$ cat config.mk
export PLATFORM = ihp-sg13g2
export DESIGN_NAME = s_term_ram_io_bridge
export DESIGN_NICKNAME = d
export VERILOG_FILES = /design/src/rtl/s_term_ram_io_pkg.sv /design/src/rtl/s_term_ram_io_bridge_req_edge.sv /design/src/rtl/s_term_ram_io_bridge.sv
export SDC_FILE = /design/constraint.sdc
export NUM_CORES = 1
export LEC_CHECK = 0
export BUFFER_PORTS_ARGS = -buffer_cell sg13g2_buf_2
export CAP_MARGIN = 0
export CORE_MARGIN = 25
export CORE_UTILIZATION = 53
export CTS_CLUSTER_DIAMETER = 100
export DETAILED_ROUTE_END_ITERATION = 12
export PLACE_DENSITY = 0.95
export SLEW_MARGIN = 20
export SYNTH_ARGS = -nofsm -noshare
export SYNTH_HDL_FRONTEND = slang
export SYNTH_HIERARCHICAL = 1
export SYNTH_SLANG_ARGS = --single-unit
export TNS_END_PERCENT = 5
$ cat constraint.sdc
create_clock -name UserCLK -period 3.2 [get_ports UserCLK]
set_clock_uncertainty 0.1 [all_clocks]
set_input_delay 0.32 -clock UserCLK [delete_from_list [all_inputs] [get_ports UserCLK]]
set_output_delay 0.32 -clock UserCLK [all_outputs]
set_load 0.1 [all_outputs]
$ cat src/rtl/s_term_ram_io_pkg.sv
// Shared types and sizing helpers for the south-edge RAM_IO terminal bridge.
package s_term_ram_io_pkg;

  typedef enum logic [1:0] {
    IDLE = 2'd0,
    REQ  = 2'd1,
    DONE = 2'd2
  } state_t;

  localparam int DEF_ADDR_W  = 8;
  localparam int DEF_DATA_W  = 8;
  localparam int DEF_TIMEOUT = 15;

  // Wide enough to hold every value 0..timeout.
  function automatic int cnt_w(input int timeout);
    return $clog2(timeout + 1);
  endfunction

endpackage

$ cat src/rtl/s_term_ram_io_bridge_req_edge.sv
// Registers the fabric request wire and produces a one-cycle rising-edge pulse.
module ram_io_req_edge (
  input  logic clk,
  input  logic rst,
  input  logic req,
  output logic req_edge
);

  logic req_q;

  always_ff @(posedge clk or posedge rst) begin
    if (rst) req_q <= 1'b0;
    else     req_q <= req;
  end

  assign req_edge = req & ~req_q;

endmodule

$ cat src/rtl/s_term_ram_io_bridge.sv
// Fabric-to-RAM-macro bridge: edge-triggered request, held req/ack handshake,
// ack timeout, and registered read data / done / error / overrun status.
module s_term_ram_io_bridge
  import s_term_ram_io_pkg::*;
#(
  parameter int ADDR_W  = DEF_ADDR_W,
  parameter int DATA_W  = DEF_DATA_W,
  parameter int TIMEOUT = DEF_TIMEOUT
) (
  input  logic              UserCLK,
  input  logic              reset,
  input  logic              fab_req,
  input  logic              fab_we,
  input  logic [ADDR_W-1:0] fab_addr,
  input  logic [DATA_W-1:0] fab_wdata,
  output logic [DATA_W-1:0] fab_rdata,
  output logic              fab_busy,
  output logic              fab_done,
  output logic              fab_err,
  output logic              fab_ovf,
  output logic              mem_req,
  output logic              mem_we,
  output logic [ADDR_W-1:0] mem_addr,
  output logic [DATA_W-1:0] mem_wdata,
  input  logic [DATA_W-1:0] mem_rdata,
  input  logic              mem_ack
);

  localparam int               CNT_W    = cnt_w(TIMEOUT);
  localparam logic [CNT_W-1:0] CNT_LAST = CNT_W'(TIMEOUT - 1);

  state_t           state, state_nxt;
  logic [CNT_W-1:0] cnt;
  logic             req_edge;

  ram_io_req_edge u_req_edge (
    .clk      (UserCLK),
    .rst      (reset),
    .req      (fab_req),
    .req_edge (req_edge)
  );

  always_comb begin
    state_nxt = state;
    unique case (state)
      IDLE:    if (req_edge) state_nxt = REQ;
      REQ:     if (mem_ack || (cnt == CNT_LAST)) state_nxt = DONE;
      DONE:    state_nxt = IDLE;
      default: state_nxt = IDLE;
    endcase
  end

  // Done is exactly the single DONE-state cycle, so it drops with async reset.
  assign fab_done = (state == DONE);

  always_ff @(posedge UserCLK or posedge reset) begin
    if (reset) begin
      state     <= IDLE;
      cnt       <= '0;
      mem_req   <= 1'b0;
      mem_we    <= 1'b0;
      mem_addr  <= '0;
      mem_wdata <= '0;
      fab_rdata <= '0;
      fab_busy  <= 1'b0;
      fab_err   <= 1'b0;
      fab_ovf   <= 1'b0;
    end else begin
      state <= state_nxt;
      unique case (state)
        IDLE: begin
          if (req_edge) begin
            mem_we    <= fab_we;
            mem_addr  <= fab_addr;
            mem_wdata <= fab_wdata;
            mem_req   <= 1'b1;
            fab_busy  <= 1'b1;
            fab_err   <= 1'b0;
            fab_ovf   <= 1'b0;
            cnt       <= '0;
          end
        end
        REQ: begin
          if (req_edge) fab_ovf <= 1'b1;
          cnt <= cnt + CNT_W'(1);
          // Ack takes priority over a timeout landing in the same cycle.
          if (mem_ack) begin
            if (!mem_we) fab_rdata <= mem_rdata;
            mem_req <= 1'b0;
          end else if (cnt == CNT_LAST) begin
            mem_req <= 1'b0;
            fab_err <= 1'b1;
          end
        end
        DONE: begin
          if (req_edge) fab_ovf <= 1'b1;
          cnt      <= '0;
          fab_busy <= 1'b0;
        end
        default: ;
      endcase
    end
  end

endmodule

==> results.cfg, run 1 <==
[clock_tree]
cts_hold_buffers = 0
cts-root-buf = buf_4
postCtsResizedCells = 0
cts_setup_buffers = 0
cts_buffers = 9
numClockSinks = 36
cts.path.max_buffers = 2
clock_latency_ps = 210
htreeDepth = 3
cts_tree = done
path_clk_slew_ps = 40

[worst_hold_path]
min_path_cells = 1
hold_class = input pin to flop

[yosys]
synth_nets = 144
synth_area_leader_cell = dfrbpq_1
yosys_register_bits = 36
synth_warnings = 4
yosysSeqAreaShare_pct = 64.6
ys_types = 23
synth_cells = 115
synthTopCellsByArea = dfrbpq_1 (65%), mux2_1 (17%), a21oi_1 (2.3%)
yosysTopAreaCellShare_pct = 64.6
synth_area_um2 = 2730
syn_avg_cell_area_um2 = 23.7

[global_routing]
first_global_vias = 1178
track_usage_pct = 5.26
antenna_found_initial = 0
grt_max_degree = 9
grt_pass1_wl_um = 8110
gr-total-overflow = 0

[worst_setup_path]
critPathKind = flop to output pin
worst_setup_path_start_kind = flop
crit_path_max_fanout = 8
worstPathArrival_ps = 930
crit_required_ps = 2780
reg2reg_depth = 4
end_kind = output pin

[die]
die-area_um2 = 14800
core_region_area_um2 = 4830
fp.dieW_um = 122
taps = 0
io_pins = 59
start_util_pct = 56.5
fp-row-count = 18
die_y_um = 122

[timing]
max_slew_margin_pct = 85.9
worstMarginPinSlew_ps = 353
rsz0062_at_grt = no
fmax_mhz = 738
drv_fanout = 0
period_needed_ps = 1350
post-route-period-util_pct = 42.3
finalSetupViolations = 0
hold_viol_final = 0
slew_viol_final = 0
tns_ps = 0

[status]
status = completed

[cells_and_area]
n_antenna_cell = 0
register_area_um2 = 1760
final_common_cell = buf_2
fill_cells = 213
final_util_pct = 70.6
num-nets-final = 217
area_delta_synth_final_pct = 25.0
multi_input_area_um2 = 882
layout_common_cells = buf_2 (58), dfrbpq_1 (36), mux2_1 (25), inv_1 (10), buf_4 (9)
drive_gt1_share_pct = 36.8

[detailed_routing]
drc_errors = 0
drt-pass1-iter-count = 4
drt-total-wl_um = 5500
drtIter0Drc = 60
viasPerCell = 5.71
num_vias = 1084
ant_nets = 0
routedWlPerCell_um = 28.9

[power]
p_per_area_nw_per_um2 = 496
ir_worst_vdd_mv = 2.92
power.leakage_nw = 114
fin_total_pwr_mw = 1.69

[placement]
post-dp-hpwl_um = 4530
port_buffers = 58
gp_congestion = 0.541

[run]
drv_cap = 0
==> sequential cells by signal (all words and copies together), names as in the netlist, 2 cells and up <==
name	count
fab_rdata	8
state	2
cnt	4
mem_wdata	8
mem_addr	8
==> area by class of cell <==
class | instances | area share [%]
inverter | 6 | 0.956
timing repair buffer | 66 | 17.1
multi-input combinational | 69 | 25.8
clock inverter | 4 | 0.638
clock buffer | 9 | 3.83
sequential | 36 | 51.6
==> power breakdown <==
part           switching (mW)  internal (mW)
sequential             0.0580          0.786
combinational           0.493          0.148
clock                   0.102          0.107
==> critical path: stages, from the launching register on <==
cell and delay [ps]:
dfrbpq_1 260, nor2b_1 200, buf_2 260
==> per-stage QoR <==
step                      instances  hold WS [ps]  instance area [um2]  setup WS (ps)
final                           190          98.4                 3410           1850
after global routing            190          78.7                 3410           1790
after CTS                       190          93.0                 3410           1830
after detailed placement        177           183                 3260           1680
after global placement          177           183                 3260           1750
after floorplan                 115           197                 2730           1730
==> per-layer routing <==
metal / wire, um / up-vias / global-route usage (%) / share of wire [%]
Metal2: 2680 / 496 / 12.5 / 49
Metal5: 0 / - / 0 / 0
Metal4: 67 / 0 / 0 / 1.2
Metal1: - / 576 / - / -
Metal3: 2740 / 12 / 8.90 / 50
==> worst paths after layout <==
check / start / endpoint / slack, ps
worst min-delay path: fab_req / u_req_edge/req_q / 100
min in group asynchronous: reset / u_req_edge/req_q / 200
worst max register to register: state[0] / mem_addr[0] / 1910
max in group asynchronous: reset / fab_rdata[3] / 2100
worst max-delay path: state[1] / fab_done / 1850
worst min register to register: fab_err / fab_err / 200
==> synthesized netlist by cell type (all sizes together) <==
cell type / count
a21o: 1
a21oi: 7
a22oi: 2
and2: 3
buf: 4
dfrbpq: 36
inv: 6
mux2: 25
nand2: 2
nand2b: 3
nand3: 5
nand3b: 2
nand4: 2
nor2: 4
nor2b: 7
nor3: 2
o21ai: 3
or4: 1
==> logic make-up (layout without fill, tap and decap cells) <==
group           Yosys count  count (layout)  share of synthesized area [%]
flops                    36              36                           64.6
simple gates             31              31                           11.1
mux                      25              25                           16.6
compound gates           13              13                           4.58
buf+inv                  10              85                           3.12
Power figures use the tool's default switching activity.
==> run 2: changes to the inputs <==
CORE_UTILIZATION = 49   (was 53)
PLACE_DENSITY = 0.92   (was 0.95)
clock period = 1.3 ns   (was 3.2 ns; I/O delays follow)
==> run 2 against run 1 <==
  * Largest cell class unchanged
  * Die area grew 4.8%
  * Worst setup slack lost 1700 ps
  * Total power grew to 2.5 times the previous value
  * Critical endpoint is now mem_wdata[2]
  * Global-route usage grew 0.64 points
  * Count of clock-buffer cells in the layout is the same
  * Register-to-register slack lost 1800 ps
  * Non-clock buffer count grew 29
  * Utilization grew 2.4 points
  * Sequential cell count is the same
  * Worst hold slack lost 77 ps
  * Wire length grew 23%
==> results.cfg, run 2 (synthesis gave the netlist of run 1 again) <==
[status]
status = completed

[worst_setup_path]
worstPathArrival_ps = 1190
reg2reg_depth = 5
worstSetupStartpoint = state[0]
worst_setup_path_start_kind = flop
reg2reg_from = state[0]
critPathKind = flop to flop
end_kind = flop
crit_required_ps = 1300
crit_path_max_fanout = 8

[cells_and_area]
n_antenna_cell = 0
layout_common_cells = buf_2 (61), dfrbpq_1 (36), mux2_1 (25), dlygate4sd3_1 (25), inv_1 (10)
fill_cells = 219
drive_gt1_share_pct = 34.2
final_common_cell = buf_2
top_regs = fab_rdata x8, mem_addr x8, mem_wdata x8
final_util_pct = 73.0
fin_area_um2 = 3880
area_delta_synth_final_pct = 42.0
num-nets-final = 246

[detailed_routing]
drtIter0Drc = 117
drt-pass1-iter-count = 4
drt-total-wl_um = 6790
ant_nets = 0
routedWlPerCell_um = 31.0
drc_errors = 0
viasPerCell = 5.79
num_vias = 1268

[clock_tree]
cts_tree = done
cts_setup_buffers = 0
cts-root-buf = buf_4
htreeDepth = 3
numClockSinks = 36
path_clk_slew_ps = 40
postCtsResizedCells = 0
clock_latency_ps = 220
cts.path.max_buffers = 2
cts_buffers = 9

[timing]
rsz0062_at_grt = no
whs_ps = 21.1
slew_viol_final = 0
period_needed_ps = 1190
worstMarginPinSlew_ps = 365
finalSetupViolations = 0
max_slew_margin_pct = 85.5
hold_viol_final = 0
worst_slack_ps = 110
tns_ps = 0
fmax_mhz = 840
drv_fanout = 0
post-route-period-util_pct = 91.6

[die]
die-area_um2 = 15500
fp-row-count = 19
die_y_um = 125
core_region_area_um2 = 5310
start_util_pct = 51.4
io_pins = 59
fp.dieW_um = 125
taps = 0

[global_routing]
track_usage_pct = 5.90
antenna_found_initial = 0
grt_pass1_wl_um = 9640
grt_max_degree = 9
gr-total-overflow = 0
first_global_vias = 1264

[power]
ir_worst_vdd_mv = 4.23
p_switching_mw = 1.66
p_int_mw = 2.61
power.share.clock_pct = 12.1
combPwrFrac_pct = 38.8
swShare_pct = 38.9
power_frac_seq_pct = 49.1
p_per_area_nw_per_um2 = 1100
power.leakage_nw = 123

[worst_hold_path]
hold_class = input pin to flop
min_from = fab_wdata[2]
min_path_cells = 2

[placement]
gp_congestion = 0.558
place_area_um2 = 3320
post-dp-hpwl_um = 4610
port_buffers = 58
place_ws_ps = 99.0

[run]
drv_cap = 0
==> run 2: cell types whose count changed in the layout (fill, tap and decap cells not counted) <==
cell | previous run | this run
nor2b_1 | 6 | 5
dlygate4sd3_1 | 0 | 25
nor2b_2 | 1 | 2
buf_2 | 58 | 61
buf_8 | 0 | 1
==> run 2: power by group through the flow <==
stage	registers (mW)	clock network, mW	logic (mW)
5_1_grt	2.12	0.571	1.72
3_3_place_gp	2.08	0	1.59
4_1_cts	2.08	0.529	1.65
6_report	2.10	0.519	1.66
3_5_place_dp	2.10	0	1.60
2_1_floorplan	3.06	0	0.281
==> run 2: critical path, cell delays in order, from the launching register on <==
cell	delay [ps]
dfrbpq_1	250
nand2b_1	130
nor2_1	100
buf_2	140
buf_2	160
mux2_1	190
==> run 2: per-layer routing <==
| metal | part of all wire [%] | global-route usage, % | wire [um] | vias to the layer above |
|---|---|---|---|---|
| Metal4 | 0.69 | 0 | 47 | 0 |
| Metal5 | 0 | 0 | 0 | - |
| Metal3 | 38 | 7.82 | 2570 | 10 |
| Metal2 | 61 | 16.9 | 4170 | 622 |
| Metal1 | - | - | - | 636 |
==> run 2: through the flow <==
| stage | power [mW] | std cells |
|---|---|---|
| 4_1_cts | 4.26 | 215 |
| 3_3_place_gp | 3.67 | 181 |
| 6_report | 4.28 | 219 |
| 3_5_place_dp | 3.70 | 181 |
| 5_1_grt | 4.42 | 219 |
| 2_1_floorplan | 3.34 | 115 |
==> run 2: worst paths after layout <==
path                                          to  slack [ps]
worst max-delay path                mem_wdata[2]         110
worst min-delay path                mem_wdata[2]          20
worst max register to register      mem_wdata[2]         110
worst min register to register           fab_ovf         180
max in group asynchronous           mem_wdata[1]         210
min in group asynchronous       u_req_edge/req_q         410
==> run 2: what timing repair did <==
action / CTS / global route
hold endpoints to repair: 21 / 4
setup endpoints to repair: 0 / 0
hold buffers: 21 / 4
==> run 2: cell type report <==
type                       count  area, um2  area share, %
clock buffer                   9        131           3.37
clock inverter                 4       21.8          0.562
multi-input combinational     69        885           22.8
sequential                    36       1760           45.5
inverter                       6       32.7          0.842
timing repair buffer          95       1040           26.9
==> run 3: changes to the inputs <==
CELL_PAD_IN_SITES_DETAIL_PLACEMENT = 0   (was default)
CELL_PAD_IN_SITES_GLOBAL_PLACEMENT = 1   (was default)
CORE_UTILIZATION = 40   (was 49)
SKIP_CTS_REPAIR_TIMING = 1   (was default)
==> run 3 against run 2 <==
  * Clock power decreased by 2%
  * Die area increased by 13%
  * Wire length decreased by 8.3%
  * Largest power group unchanged
  * Non-clock buffer count increased by 2
  * Total power decreased by 0.89%
  * Critical path depth decreased by 2
  * Cell count increased by 0.91%
  * Global-route usage decreased by 1.4 points
  * Count of clock-buffer cells in the layout unchanged
  * First-iteration DRC count decreased by 68%
==> results.cfg, run 3 (synthesis gave the netlist of run 1 again) <==
[cells_and_area]
area_delta_synth_final_pct = 42.5
layout_common_cells = buf_2 (60), dfrbpq_1 (36), dlygate4sd3_1 (26), mux2_1 (25)
top_regs = fab_rdata x8, mem_addr x8, mem_wdata x8
num-nets-final = 248
drive_gt1_share_pct = 33.5
n_antenna_cell = 0
final_common_cell = buf_2
register_area_um2 = 1760
fill_cells = 315
multi_input_area_um2 = 885

[detailed_routing]
routedWlPerCell_um = 28.2
num_vias = 1239
viasPerCell = 5.61
drc_errors = 0
drtIter0Drc = 37
drt-pass1-iter-count = 4
ant_nets = 0
drt-total-wl_um = 6220

[global_routing]
grt_max_degree = 9
gr-total-overflow = 0
grt_pass1_wl_um = 8260
first_global_vias = 1178
track_usage_pct = 4.45
antenna_found_initial = 0

[die]
taps = 0
start_util_pct = 41.9
die_y_um = 133
core_region_area_um2 = 6520
die-area_um2 = 17600
io_pins = 59
fp-row-count = 21
fp.dieW_um = 133

[timing]
tns_ps = 0
period_needed_ps = 1170
post-route-period-util_pct = 89.8
drv_fanout = 0
max_slew_margin_pct = 90.9
rsz0062_at_grt = no
fmax_mhz = 857
hold_viol_final = 0
slew_viol_final = 0
worstMarginPinSlew_ps = 229
finalSetupViolations = 0
whs_ps = 16.0

[worst_setup_path]
worst_r2r_endpoint = mem_wdata[5]
crit_path_max_fanout = 6
r2r_setup_slack_ps = 170
worst_setup_path_start_kind = flop
end_kind = output pin
cp_slowest_stage_delay_ps = 230
critPathKind = flop to output pin
crit_required_ps = 1070
reg2reg_depth = 5
cp_slowest_cell = buf_2
reg2reg_from = u_req_edge/req_q
endpoint = fab_done
worstPathArrival_ps = 940
crit_path_cell_trace = buf_1 -> nor2b_2 -> buf_2
worstSetupStartpoint = state[1]

[status]
status = completed

[power]
power.leakage_nw = 198
p_per_area_nw_per_um2 = 1090
ir_worst_vdd_mv = 6.51

[placement]
gp_congestion = 0.571
post-dp-hpwl_um = 4740
port_buffers = 58

[clock_tree]
cts_buffers = 9
cts.path.max_buffers = 2
cts_tree = done
path_clk_slew_ps = 40
numClockSinks = 36
htreeDepth = 3
cts-root-buf = buf_4
clock_latency_ps = 220

[worst_hold_path]
hold_class = input pin to async pin

[run]
drv_cap = 0
## run 3: through the flow
step | std cells | total power [mW] | worst slack [ps] | instance area [um2] | utilization [%]
2_1_floorplan | 115 | 3.34 | 122 | 2730 | -
3_5_place_dp | 182 | 3.70 | 90.6 | 3310 | 50.8
4_1_cts | 195 | 4.22 | 119 | 3470 | 53.2
5_1_grt | 221 | 4.38 | 56.0 | 3890 | 59.7
3_3_place_gp | 182 | 3.67 | 150 | 3310 | 50.8
6_report | 221 | 4.24 | 133 | 3890 | 59.7
## run 3: how the worst min path moves through the flow
stage,end,start,depth (start not counted)
3_5_place_dp,u_req_edge/req_q,fab_req,1
2_1_floorplan,u_req_edge/req_q,fab_req,0
3_3_place_gp,u_req_edge/req_q,fab_req,1
4_1_cts,u_req_edge/req_q,fab_req,1
6_report,u_req_edge/req_q,reset,2
5_1_grt,u_req_edge/req_q,reset,2
## run 3: layer usage
metal	GRT usage, %	vias to the layer above	part of all wire [%]	wire [um]
Metal2	10.3	558	54	3350
Metal3	7.67	37	44	2710
Metal1	-	644	-	-
Metal4	0.104	0	2.5	158
Metal5	0	-	0	0
## run 3: layout make-up
type                    instances  area share, %
clock inverters                 4          0.560
clock buffers                   9           3.36
repair buffers                 97           27.1
flip-flops and latches         36           45.3
multi-input cells              69           22.8
inverters                       6          0.840
## run 3: critical path: cells and delay by family, from the launching register on
family	cells	cell delay, ps
flops	1	210
buf+inv	2	370
simple gates	1	140
## run 3: power breakdown
part | total (mW) | switching [mW] | internal [mW]
registers | 2.08 | 0.140 | 1.94
clock network | 0.510 | 0.247 | 0.262
logic | 1.65 | 1.24 | 0.414
total | 4.24 | 1.62 | 2.61
